[src/rtl/apb_mslv_pkg.sv]
// Shared types for the multi-slave APB master: FSM states, completion codes
// and the slave-index width helper.
package apb_mslv_pkg;

    typedef enum logic [1:0] {
        IDLE,
        SETUP,
        ACCESS,
        DERR
    } apb_state_e;

    typedef enum logic [1:0] {
        ERR_OK  = 2'b00,
        ERR_SLV = 2'b01,
        ERR_TMO = 2'b10,
        ERR_DEC = 2'b11
    } apb_err_e;

    function automatic int sel_w(input int num_slv);
        return (num_slv <= 2) ? 1 : $clog2(num_slv);
    endfunction

endpackage

[src/rtl/apb_sel_decode.sv]
// Upper-address-bit slave decode: one-hot select plus an out-of-range flag
// for indices that have no slave behind them.
module apb_sel_decode
    import apb_mslv_pkg::*;
#(
    parameter int ADDR_W  = 8,
    parameter int NUM_SLV = 4
) (
    input  logic [ADDR_W-1:0]  addr,
    output logic [NUM_SLV-1:0] sel,
    output logic               out_of_range
);

    localparam int SEL_W = sel_w(NUM_SLV);

    logic [SEL_W-1:0] idx;

    always_comb begin
        idx          = addr[ADDR_W-1 -: SEL_W];
        out_of_range = (32'(idx) >= 32'(NUM_SLV));
        sel          = '0;
        for (int unsigned i = 0; i < 32'(NUM_SLV); i++) begin
            if (32'(idx) == i) sel[i] = 1'b1;
        end
    end

endmodule

[src/rtl/apb_master_mslv.sv]
// APB4 master for NUM_SLV slaves: single requests, back-to-back chaining,
// PREADY timeout and decode-error completion with a coded status.
module apb_master_mslv
    import apb_mslv_pkg::*;
#(
    parameter int ADDR_W  = 8,
    parameter int DATA_W  = 32,
    parameter int NUM_SLV = 4,
    parameter int TIMEOUT = 16
) (
    input  logic                PCLK,
    input  logic                PRESET,
    input  logic                transfer,
    input  logic                write_read,
    input  logic [ADDR_W-1:0]   addr_in,
    input  logic [DATA_W-1:0]   wdata_in,
    input  logic [DATA_W/8-1:0] strb_in,
    output logic                req_ready,
    output logic [NUM_SLV-1:0]  PSEL,
    output logic                PENABLE,
    output logic [ADDR_W-1:0]   PADDR,
    output logic                PWRITE,
    output logic [DATA_W-1:0]   PWDATA,
    output logic [DATA_W/8-1:0] PSTRB,
    input  logic [DATA_W-1:0]   PRDATA,
    input  logic                PREADY,
    input  logic                PSLVERR,
    output logic                transfer_done,
    output logic                error,
    output logic [1:0]          err_code,
    output logic [DATA_W-1:0]   rdata_out
);

    localparam int CNT_W = (TIMEOUT > 1) ? $clog2(TIMEOUT) : 1;
    localparam logic [CNT_W-1:0] CNT_LAST = (TIMEOUT > 0) ? CNT_W'(TIMEOUT - 1) : '0;

    apb_state_e         state;
    apb_err_e           err_q;
    logic [CNT_W-1:0]   wait_cnt;
    logic [NUM_SLV-1:0] dec_sel;
    logic               dec_oor;
    logic               accept;

    apb_sel_decode #(
        .ADDR_W (ADDR_W),
        .NUM_SLV(NUM_SLV)
    ) u_dec (
        .addr        (addr_in),
        .sel         (dec_sel),
        .out_of_range(dec_oor)
    );

    always_comb begin
        req_ready = (state == IDLE) || (state == ACCESS && PREADY) || (state == DERR);
        accept    = transfer && req_ready;
        err_code  = err_q;
    end

    always_ff @(posedge PCLK or posedge PRESET) begin
        if (PRESET) begin
            state         <= IDLE;
            PSEL          <= '0;
            PENABLE       <= 1'b0;
            PADDR         <= '0;
            PWRITE        <= 1'b0;
            PWDATA        <= '0;
            PSTRB         <= '0;
            transfer_done <= 1'b0;
            error         <= 1'b0;
            err_q         <= ERR_OK;
            rdata_out     <= '0;
            wait_cnt      <= '0;
        end else begin
            transfer_done <= 1'b0;
            error         <= 1'b0;
            case (state)
                SETUP: begin
                    state   <= ACCESS;
                    PENABLE <= 1'b1;
                end
                ACCESS: begin
                    if (PREADY) begin
                        transfer_done <= 1'b1;
                        error         <= PSLVERR;
                        err_q         <= PSLVERR ? ERR_SLV : ERR_OK;
                        if (!PWRITE) rdata_out <= PRDATA;
                        state   <= IDLE;
                        PSEL    <= '0;
                        PENABLE <= 1'b0;
                    end else if (TIMEOUT != 0 && wait_cnt == CNT_LAST) begin
                        transfer_done <= 1'b1;
                        error         <= 1'b1;
                        err_q         <= ERR_TMO;
                        state   <= IDLE;
                        PSEL    <= '0;
                        PENABLE <= 1'b0;
                    end else begin
                        wait_cnt <= wait_cnt + 1'b1;
                    end
                end
                DERR: begin
                    transfer_done <= 1'b1;
                    error         <= 1'b1;
                    err_q         <= ERR_DEC;
                    state         <= IDLE;
                end
                default: ;
            endcase
            // A new request overrides the IDLE return chosen above, giving back-to-back chaining.
            if (accept) begin
                PADDR    <= addr_in;
                PWRITE   <= write_read;
                PWDATA   <= wdata_in;
                PSTRB    <= write_read ? strb_in : '0;
                PENABLE  <= 1'b0;
                wait_cnt <= '0;
                if (dec_oor) begin
                    state <= DERR;
                    PSEL  <= '0;
                end else begin
                    state <= SETUP;
                    PSEL  <= dec_sel;
                end
            end
        end
    end

endmodule

[config.mk]
export PLATFORM = asap7
export DESIGN_NAME = apb_master_mslv
export DESIGN_NICKNAME = d
export VERILOG_FILES = /design/src/rtl/apb_mslv_pkg.sv /design/src/rtl/apb_sel_decode.sv /design/src/rtl/apb_master_mslv.sv
export SDC_FILE = /design/constraint.sdc
export NUM_CORES = 1
export LEC_CHECK = 0
export BUFFER_PORTS_ARGS = -buffer_cell BUFx2_ASAP7_75t_R
export CAP_MARGIN = 15
export CORE_ASPECT_RATIO = 1.5
export CORE_MARGIN = 1.5
export CORE_UTILIZATION = 52
export CORNER = TC
export CTS_CLUSTER_SIZE = 8
export DETAILED_ROUTE_END_ITERATION = 10
export GPL_TIMING_DRIVEN = 0
export PLACE_DENSITY = 0.79
export SYNTH_ARGS = -nofsm -noshare
export SYNTH_HDL_FRONTEND = slang
export SYNTH_SLANG_ARGS = --single-unit
[constraint.sdc]
# times in ps, capacitances in fF
create_clock -name PCLK -period 305 [get_ports PCLK]
set_input_delay 30.5 -clock PCLK [delete_from_list [all_inputs] [get_ports PCLK]]
set_output_delay 30.5 -clock PCLK [all_outputs]
set_load 1 [all_outputs]
Word level (Yosys, flattened, before mapping)
Cells that the tools add are included.
{ "word_totals": {"out_inout_bits": 87, "in_bits": 82, "wordCells": 72, "regBits": 92} }
{ "op_classes": {"eq_ne": 11, "n_bitwise": 1, "n_mux": 30, "n_reduce_logical": 17, "n_addsub": 1} }
{ "ops": {"columns": ["cell", "n"], "rows": [
  ["$mux W4", 9],
  ["$mux W1", 11],
  ["$mux W2", 5],
  ["$eq A2 B2 Y1 const B", 4],
  ["$reduce_and A2 Y1", 4],
  ["$pmux W1 S2", 3],
  ["$pmux W2 S3", 1],
  ["$reduce_and A3 Y1", 2],
  ["$reduce_bool A3 Y1", 2],
  ["$add A4 B1 Y4 const B", 1],
  ["$eq A2 B1 Y1 const B", 2],
  ["$eq A4 B4 Y1 const B", 1],
  ["$logic_not A2 Y1", 2],
  ["$ne A4 B3 Y1 const B", 1],
  ["$pmux W2 S2", 1],
  ["$reduce_bool A2 Y1", 2],
  ["$reduce_bool A4 Y1", 1],
  ["$ne A3 B2 Y1 const B", 1],
  ["$logic_and A1 B1 Y1", 2],
  ["$logic_or A1 B1 Y1", 2],
  ["$ne A2 B1 Y1 const B", 1],
  ["$ne A2 B2 Y1 const B", 1],
  ["$not A1 Y1", 1]
]} }

Logic depth before layout (Yosys ltp)
Gate-level depths: netlist of run 1.
{ "logic_depth": {"depth_word": 7, "ltp_mapped": 7, "depth_no_buf": 5} }

By module
A second synthesis of run 1 with hierarchy kept.
{ "hier_totals": {"hier_cells": 451, "area_unflattened_um2": 63.613} }
{ "by_module_without_submodules": {"columns": ["module", "seq_area_each_um2", "cells_per_inst", "area_per_inst_um2", "n_inst"], "rows": [
  ["apb_master_mslv", 34.875, 444, 63.029, 1],
  ["apb_sel_decode", 0.000, 7, 0.583, 1]
]} }

Worst setup path after synthesis of run 1
Ideal clock, no wire load.
{ "synth_path": {"path_type": "reg2reg", "start": "reg state[0]", "end": "reg wait_cnt[0]", "synth_period_minus_slack_ps": 233.7, "path_buffers": 2, "required_ps": 284.7, "arrival_time_ps": 213.3, "setup_ps": 20.3, "slack_ps": 71.3, "stages_incl_launch_ff": 7, "cell_sequence": "DFFASRHQNx1 > INVx2 > OR3x1 > BUFx6f > NAND3x2 > BUFx6f > OA211x2"} }
{ "synth_between": {"elab_chain_len": 7, "elab_cells_between_ends": 12, "classes_between": "eq/ne (4); mux (1); reduce/logical (7)"} }
{ "synth_lines": {"columns": ["item", "line_no", "source"], "rows": [
  ["start, declared", "apb_master_mslv.sv:37", "apb_state_e state;"],
  ["start signal, assigned", "apb_master_mslv.sv:61", "state <= IDLE;"],
  ["start signal, assigned", "apb_master_mslv.sv:78", "state <= ACCESS;"],
  ["start signal, assigned", "apb_master_mslv.sv:87", "state <= IDLE;"],
  ["$eq A2 B2 Y1", "apb_master_mslv.sv:54, apb_master_mslv.sv:76", null],
  ["$logic_and A1 B1 Y1", "apb_master_mslv.sv:54", "req_ready = (state == IDLE) || (state == ACCESS && PREADY) || (state == DERR);"],
  ["$logic_or A1 B1 Y1 (2 in series)", "apb_master_mslv.sv:54", null],
  ["$logic_and A1 B1 Y1", "apb_master_mslv.sv:55", "accept = transfer && req_ready;"],
  ["$ne A2 B2 Y1 (no line) (tied with other cells)", null, null],
  ["$reduce_and A3 Y1 (no line)", null, null],
  ["end signal, assigned", "apb_master_mslv.sv:98", "wait_cnt <= wait_cnt + 1'b1;"],
  ["end, declared", "apb_master_mslv.sv:39", "logic [CNT_W-1:0] wait_cnt;"]
]} }
Parallel ways exist; a longest one is shown, timed or not.
A chain may end at the register's enable or synchronous reset.

Final worst setup path of run 1
{ "layout_path": {"start": "reg state[0]", "end": "out req_ready"} }
{ "layout_between": {"elab_chain_len": 4, "elab_cells_between_ends": 6, "classes_between": "eq/ne (2); reduce/logical (4)"} }
{ "layout_lines": {"columns": ["item", "line_no", "source"], "rows": [
  ["$eq A2 B2 Y1", "apb_master_mslv.sv:54", null],
  ["$logic_and A1 B1 Y1", "apb_master_mslv.sv:54", null],
  ["$logic_or A1 B1 Y1", "apb_master_mslv.sv:54", null],
  ["$logic_or A1 B1 Y1 *", "apb_master_mslv.sv:54", null],
  ["end, declared", "apb_master_mslv.sv:18", "output logic req_ready,"]
]} }
Every way passes the cells marked *; elsewhere a longest branch is shown, timed or not.

==> metrics.md, run 1 <==
| Metric | Value |
|---|---|
| Status | complete, no violations |
| Global routing's busiest layer | M3 |
| Slew at the pin with the worst max-slew slack | 105 ps |
| Clock power share | 14.6% |
| Post-Route WL | 1560 um |
| Buffers added on ports | 168 |
| GRT M3 Usage | 19.4% |
| Worst Slack Setup Final | 10.9 ps |
| CP Capture Type | output port |
| Reg clk slew, reported paths | 26 ps |
| Initial DRC count | 118 |
| Htree depth | 3 |
| Arr. time, crit path | 264 ps |
| Crit path from | state[0] |
| Worst flop-to-flop path endpoint | PSEL[1] |
| Max_cap viols | 0 |
| CP Max Fanout | 19 |
| Dominant cell type by area after synthesis | DFFASRHQNx1 |
| Final hold violation count | 0 |
| Fill cell count | 617 |
| Relative slew slack | 67.3% |
| M2 Track Usage GR | 18.9% |
| Seq pwr share | 43.4% |
| Switching Share | 34.2% |
| Overall routing resource usage | 9.41% |
| CTS tree | built |
| # rows | 49 |
| Combinational power share | 41.9% |
| Mean Syn Cell Area | 0.143 sq um |
| Post-synth top flop | DFFASRHQNx1 |
| First-pass GRT wire length | 2420 um |
| HP Class | in2async |
| Vias in the first global route | 4,830 |
| DR WL M3 | 775 um |
| R2R setup slack | 31 ps |
| Sw power | 0.515 mW |
| Worst setup path category | reg2out |
| Most frequent cells in the layout | BUFx2, INVx1, DFFASRHQNx1, TIEHIx1 |
| Leakage power | 60.0 nW |
| Top Ports | 169 |
| Number of diodes | 0 |
| Die height | 16.5 um |
| Die Width | 12.0 um |
| Pre-CTS setup slack | 48.8 ps |
| Number of synthesized register bits | 92 |
| Routed vias | 5,063 |
| Storage cell area | 34.9 sq um |
| Netlist Area Pre-Place | 63.0 sq um |
| Clock root cell | BUFx4 |
| Clock buffer count from CTS | 9 |
| Wl on M2 | 503 um |
| Final GP Congestion | 0.545 |
| Worst-Skew Late Latency | 64 ps |
| Top-area cell type share of the netlist area | 55.3% |
| Commonest non-fill, non-tap cell in the layout | BUFx2 |
| Area occupied by multi-input gates | 19.5 sq um |
| M4 WL | 181 um |
| Max VDD drop | 4.63 mV |
| Routed Antenna Nets | 0 |
| Clock Path Buffers | 2 |
| Share of layout cells above drive strength 1 | 40.9% |
| Area contributors post-synth | DFFASRHQNx1, INVx1, AOI21x1, AND4x1, OA21x2 |
| Synth Warn # | 1 |
| Finished Core Util | 75.0% |
| Register area share after synthesis | 55.3% |
| Synth unique cells | 29 |
| Detailed Routing Iterations Pass 1 | 4 |
| Clock tree sinks | 92 |
| Fin nets | 853 |
| GR Overflow Total | 0 |
| Crit path to | req_ready |
| Skew final | 3.93 ps |
| Reg2reg path depth | 7 |
| Post-DP HPWL | 1210 um |
| Vias per cell | 5.80 |
| FFs w/ async S/R, synth | 100% |
| CP required | 275 ps |
| Area Overhead vs Synth | 41.1% |
| Min Clock Period, post-route | 294 ps |
| Pwr Density | 16,900 nW/um^2 |
| GR Util M4 | 4.23% |
| Avg WL per Cell | 1.79 um |
| Crit share post-route | 96.4% |
| Die ar. | 198 sq um |
| Unrepaired setup endpoints after global routing | no |
| DRC | 0 |
| Worst r2r src | state[0] |
| Largest net degree at the start of global routing | 37 |
| Pint | 0.989 mW |
| # setup viols final | 0 |
| FMAX | 3400 MHz |
| CP startpoint kind | flip-flop |
| Mapped Cells | 441 |
| Slew Limit Fails | 0 |
| Initial Utilization | 53.1% |
| Core footprint | 119 sq um |
## worst min-delay path by stage
stage	startpoint	end
after floorplan	addr_in[7]	PSEL[2]
after global placement	PRDATA[2]	rdata_out[2]
after detailed placement	PRESET	rdata_out[21]
after CTS	PRDATA[13]	rdata_out[13]
after global routing	PRDATA[4]	rdata_out[4]
final	PRESET	rdata_out[18]
## metrics by stage
step / setup TNS (ps) / power (mW) / cells / hold WS, ps / area (sq um)
4_1_cts: 0 / 1.50 / 853 / 0.174 / 87.5
3_3_place_gp: -3839 / 1.26 / 798 / 57.8 / 82.1
3_5_place_dp: 0 / 1.28 / 800 / 56.8 / 82.8
6_report: 0 / 1.50 / 873 / 1.72 / 88.9
5_1_grt: 0 / 1.56 / 873 / 0.134 / 88.9
2_1_floorplan: 0 / 1.04 / 532 / 40.6 / 67.0
## per-layer routing
metal | vias to the layer above | part of all wire (%)
M1 | 1940 | -
M2 | 2669 | 32
M3 | 368 | 50
M4 | 86 | 12
M5 | 0 | 6.4
M6 | 0 | 0
M7 | - | 0
## area by class of cell
| class | count | share of cell area [%] |
|---|---|---|
| buffer | 27 | 3.07 |
| timing repair buffer | 229 | 19.4 |
| tap | 98 | 3.21 |
| sequential | 92 | 39.2 |
| inverter | 133 | 6.62 |
| clock buffer | 13 | 1.89 |
| clock inverter | 2 | 0.197 |
| multi-input combinational | 187 | 21.9 |
| tie | 92 | 4.52 |
## kinds of logic after synthesis
kind of cell | count (synthesis) | synth area share, %
buffers and inverters | 161 | 13.7
AOI/OAI and AO/OA | 93 | 16.2
and+or+nand+nor | 93 | 14.4
DFF | 92 | 55.3
adders and majority gates | 1 | 0.208
other | 1 | 0.0694
## what timing repair did
action                     in CTS  in global routing
hold endpoints to repair       67                 19
setup endpoints to repair       1                  1
gates resized for setup         1                  0
hold buffers                   38                 19
setup buffers                   1                  1
## state kept, by name, indices dropped and copies added (netlist names), 2 cells and up
name and count:
PADDR 8, PSEL 4, PSTRB 4, PWDATA 32, err_code 2, rdata_out 32, state 2, wait_cnt 4
## critical path, stage by stage, from the launching register on
cell and delay, ps:
DFFASRHQNx1 66, INVx2 21, OR3x1 36, BUFx6f 29
AND2x2 25, BUFx2 19
## cell usage after synthesis, types with 2 or more instances
cell,number
AOI21x1,41
OA21x2,34
INVx1,131
AO21x1,6
OA211x2,2
BUFx4f,4
AND5x1,4
OR2x2,2
NAND2x1,35
DFFASRHQNx1,92
AND4x1,41
OR4x1,2
OAI21x1,4
BUFx12f,2
AO32x1,4
BUFx3,4
OR3x1,4
AND2x2,2
BUFx6f,2
BUFx2,16
## power by group through the flow
stage | Combinational (mW) | Clock [mW] | Sequential [mW]
global placement | 0.601 | 0 | 0.662
detailed placement | 0.612 | 0 | 0.664
floorplan | 0.393 | 0 | 0.652
global route | 0.666 | 0.234 | 0.662
finish | 0.630 | 0.220 | 0.653
CTS | 0.626 | 0.223 | 0.653
(Power assumes the default switching activity.)
==> inputs of run 2 (changes only) <==
- CORE_UTILIZATION: 52 -> 55
- PLACE_DENSITY: 0.79 -> 0.83
- clock period: 305 -> 380 ps (I/O delays scaled with it)
==> metrics.md, run 2 (synthesis results as in run 1) <==
| Metric | Value |
|---|---|
| CTS tree | built |
| Worst Slack Setup Final | 41.2 ps (+30.3 ps) |
| Max stage delay on crit path | 69 ps (+3 ps) |
| HP Class | in2reg |
| Vias per cell | 5.81 (+0.21%) |
| Most frequent CP cell | BUFx2 |
| Buffers added on ports | 168 (unchanged) |
| Status | complete, no violations |
| Pint | 0.782 mW (-21%) |
| Die ar. | 189 sq um (-4.3%) |
| CP required | 342 ps (+68 ps) |
| CP Max Fanout | 10 (-9) |
| Resized Gates After CTS | 0 (-1) |
| Reg2reg path depth | 6 (-1) |
| Die height | 16.1 um (-2.3%) |
| FMAX | 2950 MHz |
| DRC | 0 (unchanged) |
| Setup TNS | 0 ps (unchanged) |
| Initial DRC count | 154 (+31%) |
| CP startpoint kind | flip-flop |
| Worst hold slack | 4.66 ps (+2.94 ps) |
| Worst hold path cell count | 3 |
| Final GP Congestion | 0.583 (+7.1%) |
| Pre-CTS setup slack | 117 ps (+68.3 ps) |
| Crit path from | state[0] |
| Fill cell count | 557 (-9.7%) |
| Vias in the first global route | 4,881 (+1.1%) |
| Area Overhead vs Synth | 38.2% |
| Finished Core Util | 77.3% (+2.3 points) |
| Crit share post-route | 89.2% |
| R2R setup slack | 123 ps (+92 ps) |
| Clock power share | 14.6% (about the same) |
| Share of layout cells above drive strength 1 | 39.0% (-1.9 points) |
| Final hold violation count | 0 (unchanged) |
| Clock root cell | BUFx4 |
| Worst r2r src | state[0] |
| Core footprint | 113 sq um (-5.0%) |
| Unrepaired setup endpoints after global routing | no |
| Number of diodes | 0 (unchanged) |
| Slew at the pin with the worst max-slew slack | 86.2 ps (-18.5 ps) |
| Routed Antenna Nets | 0 (unchanged) |
| Pwr Density | 13,700 nW/um^2 (-19%) |
| Routed vias | 4,934 (-2.5%) |
| Top Ports | 169 (unchanged) |
| Worst flop-to-flop path endpoint | rdata_out[2] |
| Worst setup path category | reg2out |
| Relative slew slack | 73.1% (+5.8 points) |
| Combinational power share | 41.5% (-0.4 points) |
| Post-DP Area | 82.7 sq um (about the same) |
| Post-route cell area | 87.1 sq um (-2.0%) |
| Fin nets | 830 (-2.7%) |
| CP Capture Type | output port |
| Tot Pwr | 1.20 mW (-20%) |
| Avg WL per Cell | 1.79 um (about the same) |
| Clock buffer count from CTS | 9 (unchanged) |
| Htree depth | 3 (unchanged) |
| Seq pwr share | 43.9% (+0.5 points) |
| Arr. time, crit path | 301 ps (+37 ps) |
| Reg clk slew, reported paths | 28 ps (+2 ps) |
| Clock Path Buffers | 2 (unchanged) |
| Skew final | 4.82 ps (+0.893 ps) |
| Initial Utilization | 55.9% (+2.8 points) |
| First-pass GRT wire length | 2410 um (-0.25%) |
| GR Overflow Total | 0 (unchanged) |
| Worst-Skew Late Latency | 65 ps (+2 ps) |
| Biggest regs | PWDATA x32, rdata_out x32, PADDR x8 |
| # setup viols final | 0 (unchanged) |
| Switching Share | 34.6% (+0.38 points) |
| Post-Route WL | 1520 um (-2.8%) |
| Max_cap viols | 0 (unchanged) |
| Largest net degree at the start of global routing | 37 (unchanged) |
| Hold worst-path end | err_code[0] |
| Placed cell count | 798 (-0.25%) |
| Most frequent cells in the layout | BUFx2, INVx1, DFFASRHQNx1, TIEHIx1 |
| Max VDD drop | 3.94 mV (-15%) |
| Area occupied by multi-input gates | 19.4 sq um (-0.30%) |
| Slew Limit Fails | 0 (unchanged) |
| Hold Path Origin | PREADY |
| Post-DP HPWL | 1220 um (+1.0%) |
| # rows | 48 (-2.0%) |
| Detailed Routing Iterations Pass 1 | 4 (unchanged) |
| Min Clock Period, post-route | 339 ps |
| Overall routing resource usage | 9.85% (+0.44 points) |
| Fin cells | 849 (-2.7%) |
| Commonest non-fill, non-tap cell in the layout | BUFx2 |
| Leakage power | 58.2 nW (-2.9%) |
| Die Width | 11.7 um (-2.1%) |
| CP Cell Sequence | INVx2 -> OR3x1 -> BUFx6f -> BUFx2 -> AND2x2 -> BUFx2 |
| Storage cell area | 34.9 sq um (unchanged) |
| Sw power | 0.414 mW (-20%) |
| Slowest-stage cell, CP | DFFASRHQNx1 |
| Clock tree sinks | 92 (unchanged) |
-- run 2: cell count changes in the layout (fill, tap and decap cells not counted) --
| cell | before | now |
|---|---|---|
| BUFx2 | 240 | 219 |
| BUFx3 | 6 | 4 |
| BUFx8 | 2 | 1 |
| INVx3 | 2 | 3 |
| INVx5 | 0 | 1 |
| NAND2x1 | 34 | 35 |
| NAND2x2 | 1 | 0 |
-- run 2: layout make-up --
class,count,area share (%)
tie,92,4.62
clock buffer,12,1.72
clock inverter,4,0.402
tap,96,3.21
buffer,28,3.21
inverter,133,6.76
timing repair buffer,205,17.7
multi-input combinational,187,22.3
sequential,92,40.0
-- run 2: layer usage --
metal  up-vias  wire, um  GRT usage [%]
M7           -         0              0
M6           0         0              0
M5           0       100           4.15
M4          89       207           4.84
M3         384       739           19.6
M2        2566       469           20.1
M1        1895         -              -
-- run 2: worst max-delay path: cells and delay by family, from the launching register on --
| kind | cells | cell delay, ps |
|---|---|---|
| buffers and inverters | 4 | 98 |
| flip-flops | 1 | 69 |
| AND/OR/NAND/NOR | 2 | 64 |
-- run 2: what timing repair did --
action	4_1_cts	5_1_grt
hold buffers	35	0
setup buffers	0	0
endpoints found under the hold margin	57	0
-- run 2: worst max path at each step --
stage                     slack [ps]    endpoint  cells after the start
after global placement            27  PWDATA[29]                      2
after detailed placement         117   req_ready                      6
after global routing              31   req_ready                      6
after CTS                         42   req_ready                      6
final                             41   req_ready                      6
after floorplan                   99    PADDR[0]                      1
-- run 2: power groups by stage --
| stage | registers (mW) | clock network, mW | logic, mW |
|---|---|---|---|
| floorplan | 0.523 | 0 | 0.315 |
| global placement | 0.532 | 0 | 0.481 |
| detailed placement | 0.534 | 0 | 0.491 |
| CTS | 0.525 | 0.177 | 0.499 |
| global route | 0.532 | 0.187 | 0.524 |
| finish | 0.525 | 0.175 | 0.496 |
==> inputs of run 3 (changes only) <==
- ABC_AREA: unset -> 1
==> metrics.md, run 3 <==
| Metric | Value |
|---|---|
| Post-synthesis xor/xnor area fraction | 0% (unchanged) |
| R2R setup slack | 114 ps (-9 ps) |
| Status | complete, no violations |
| Commonest non-fill, non-tap cell in the layout | BUFx2 |
| Setup TNS | 0 ps (unchanged) |
| Post-synthesis adder-cell area fraction | 0% (-0.21 points) |
| Pwr Density | 13,500 nW/um^2 (-1.7%) |
| CTS tree | built |
| Top-area cell type share of the netlist area | 55.6% (+0.26 points) |
| Worst r2r src | state[1] |
| Largest net degree at the start of global routing | 45 (+22%) |
| Share of layout cells above drive strength 1 | 41.2% (+2.2 points) |
| Post-route cell area | 89.8 sq um (+3.1%) |
| DR WL M3 | 761 um (+3.0%) |
| Skew final | 4.32 ps (-0.505 ps) |
| Mean Syn Cell Area | 0.149 sq um (+4.5%) |
| Slew at the pin with the worst max-slew slack | 72.2 ps (-14.0 ps) |
| Die height | 16.1 um (-0.19%) |
| CP Max Fanout | 5 (-5) |
| Clock buffer count from CTS | 9 (unchanged) |
| Worst setup path category | reg2out |
| Dominant cell type by area after synthesis | DFFASRHQNx1 |
| Most frequent cells in the layout | BUFx2, INVx1, DFFASRHQNx1, TIEHIx1, NAND2x1 |
| Die Width | 11.7 um (-0.17%) |
| Final hold violation count | 0 (unchanged) |
| Vias in the first global route | 4,823 (-1.2%) |
| Synth Warn # | 1 (unchanged) |
| Biggest regs | PWDATA x32, rdata_out x32, PADDR x8 |
| Resized Gates After CTS | 0 (unchanged) |
| # setup viols final | 0 (unchanged) |
| Htree depth | 3 (unchanged) |
| Most frequent cell after synthesis | INVx1 |
| Mapped Cells | 420 (-4.8%) |
| Finished Core Util | 81.4% (+4.1 points) |
| Uppermost layer routed | M5 |
| Core footprint | 110 sq um (-2.1%) |
| Worst flop-to-flop path endpoint | PADDR[2] |
| Initial DRC count | 129 (-16%) |
| GR Overflow Total | 0 (unchanged) |
| M4 WL | 172 um (-17%) |
| Netlist Area Pre-Place | 62.7 sq um (-0.46%) |
| Max VDD drop | 3.98 mV (+1.0%) |
| Relative slew slack | 77.4% (+4.4 points) |
| Wl on M2 | 451 um (-3.8%) |
| CP startpoint kind | flip-flop |
| First-pass GRT wire length | 2380 um (-1.1%) |
| Reg clk slew, reported paths | 25 ps (-3 ps) |
| Worst hold path cell count | 3 (unchanged) |
| CP Cell Sequence | INVx3 -> NOR2x1 -> AOI21x1 -> BUFx2 |
| Final GP Congestion | 0.549 (-6.0%) |
| Routed Antenna Nets | 0 (unchanged) |
| Top Ports | 169 (unchanged) |
| Slew Limit Fails | 0 (unchanged) |
| Buffers added on ports | 165 (-1.8%) |
| Largest family of logic cells by synthesized area | simple AND/OR/NAND/NOR gates |
| FMAX | 3610 MHz (+22%) |
| Number of synthesized register bits | 92 (unchanged) |
| Clock root cell | BUFx4 |
| # rows | 47 (-2.1%) |
| Crit share post-route | 72.9% (-16 points) |
| Post-CTS Setup Bufs | 0 (unchanged) |
| Avg WL per Cell | 1.71 um (-4.5%) |
| Die ar. | 188 sq um (-0.36%) |
| Area Overhead vs Synth | 43.2% |
| Fin cells | 865 (+1.9%) |
| Leakage power | 60.1 nW (+3.1%) |
| Reg2reg path depth | 7 (+1) |
| Compound-gate portion of the synthesized area | 15.5% (-0.71 points) |
| DRC | 0 (unchanged) |
| Detailed Routing Iterations Pass 1 | 2 (-2) |
| FFs w/ async S/R, synth | 100% (unchanged) |
| Unrepaired setup endpoints after global routing | no |
| Area contributors post-synth | DFFASRHQNx1, OAI21x1, NAND2x1, INVx1, NOR2x1 |
| Post-DP HPWL | 1120 um (-8.3%) |
| Placed cell count | 772 (-3.3%) |
| Register area share after synthesis | 55.6% (+0.26 points) |
| Initial Utilization | 56.9% (+0.93 points) |
| Vias per cell | 5.56 (-4.3%) |
| Hold_buf cts | 78 (+120%) |
| Worst hold slack | 3.64 ps (-1.02 ps) |
| Synth unique cells | 21 (-28%) |
| Number of diodes | 0 (unchanged) |
| Fin nets | 849 (+2.3%) |
| Simple logic cell fraction of the synthesized area | 17.4% (+3.0 points) |
| Routed vias | 4,810 (-2.5%) |
| Hold Path Origin | addr_in[6] |
| CP required | 342 ps (about the same) |
| Slowest-stage cell, CP | DFFASRHQNx1 |
| Post-synth top cells | INVx1, DFFASRHQNx1, NAND2x1 |
| Overall routing resource usage | 9.83% (-0.025 points) |
| Worst-Skew Late Latency | 63 ps (-2 ps) |
| CP Capture Type | output port |
| Clock Path Buffers | 2 (unchanged) |
| HP Class | in2reg |
| Min Clock Period, post-route | 277 ps (-61.9 ps) |
| Post-synth top flop | DFFASRHQNx1 |
| Clock tree sinks | 92 (unchanged) |
| Post-DP Area | 82.4 sq um (-0.41%) |
| Arr. time, crit path | 239 ps (-62 ps) |
| Max_cap viols | 0 (unchanged) |
| Post-Route WL | 1480 um (-2.7%) |
| Fill cell count | 491 (-12%) |
| Max stage delay on crit path | 90 ps (+20 ps) |
| Crit path to | req_ready |
| Crit path from | state[1] |
-- run 3: cell types whose count changed after synthesis, sizes merged, moves of 26 or more --
cell / previous run / this run
INV: 133 / 102
AOI21: 41 / 6
OAI21: 4 / 49
OA21: 34 / 1
NAND2: 35 / 62
AO21: 6 / 32
AND4: 41 / 0
NOR2: 1 / 42
-- run 3: kinds of logic (layout without fill, tap and decap cells) --
kind of cell           count (synthesis)  in the layout
DFF                                   92             92
and+or+nand+nor                      117            117
buffers and inverters                122            382
AOI/OAI and AO/OA                     88             88
other                                  1             92
-- run 3: worst min-delay path by stage --
stage	to	slack (ps)
6_report	PADDR[6]	4
5_1_grt	PADDR[6]	1
4_1_cts	PADDR[6]	2
3_5_place_dp	rdata_out[7]	48
3_3_place_gp	PWDATA[8]	56
2_1_floorplan	PSTRB[0]	42
-- run 3: area by class of cell --
| type | instances | area (sq um) | area share (%) |
|---|---|---|---|
| Buffer | 20 | 2.65 | 2.95 |
| Clock buffer | 15 | 1.75 | 1.95 |
| Inverter | 102 | 4.55 | 5.06 |
| Multi-Input combinational cell | 205 | 20.6 | 23.0 |
| Sequential cell | 92 | 34.9 | 38.8 |
| Tap cell | 94 | 2.74 | 3.05 |
| Tie cell | 92 | 4.02 | 4.48 |
| Timing Repair Buffer | 245 | 18.6 | 20.7 |
-- run 3: where the power goes --
group	total, mW	internal [mW]	switching, mW	leakage [nW]
combinational	0.522	0.268	0.253	42.2
clock	0.170	0.0833	0.0870	2.20
sequential	0.520	0.429	0.0903	15.6
-- run 3: layer usage --
layer,track usage [%],up-vias
M7,0,-
M6,0,0
M5,3.98,0
M4,4.39,92
M3,20.9,349
M2,18.7,2529
M1,-,1840
-- run 3: worst max-delay path, delay by kind of cell, from the launching register on --
kind                   cells  cell delay (ps)
flip-flops                 1               90
buffers and inverters      2               48
AO/OA/AOI/OAI              1               21
AND/OR/NAND/NOR            1               16
-- run 3: per-stage QoR --
stage | power, mW | setup WS, ps
global route | 1.26 | 90.0
floorplan | 0.843 | 99.3
CTS | 1.21 | 99.3
detailed placement | 1.03 | 111
finish | 1.21 | 103
global placement | 1.02 | 21.9
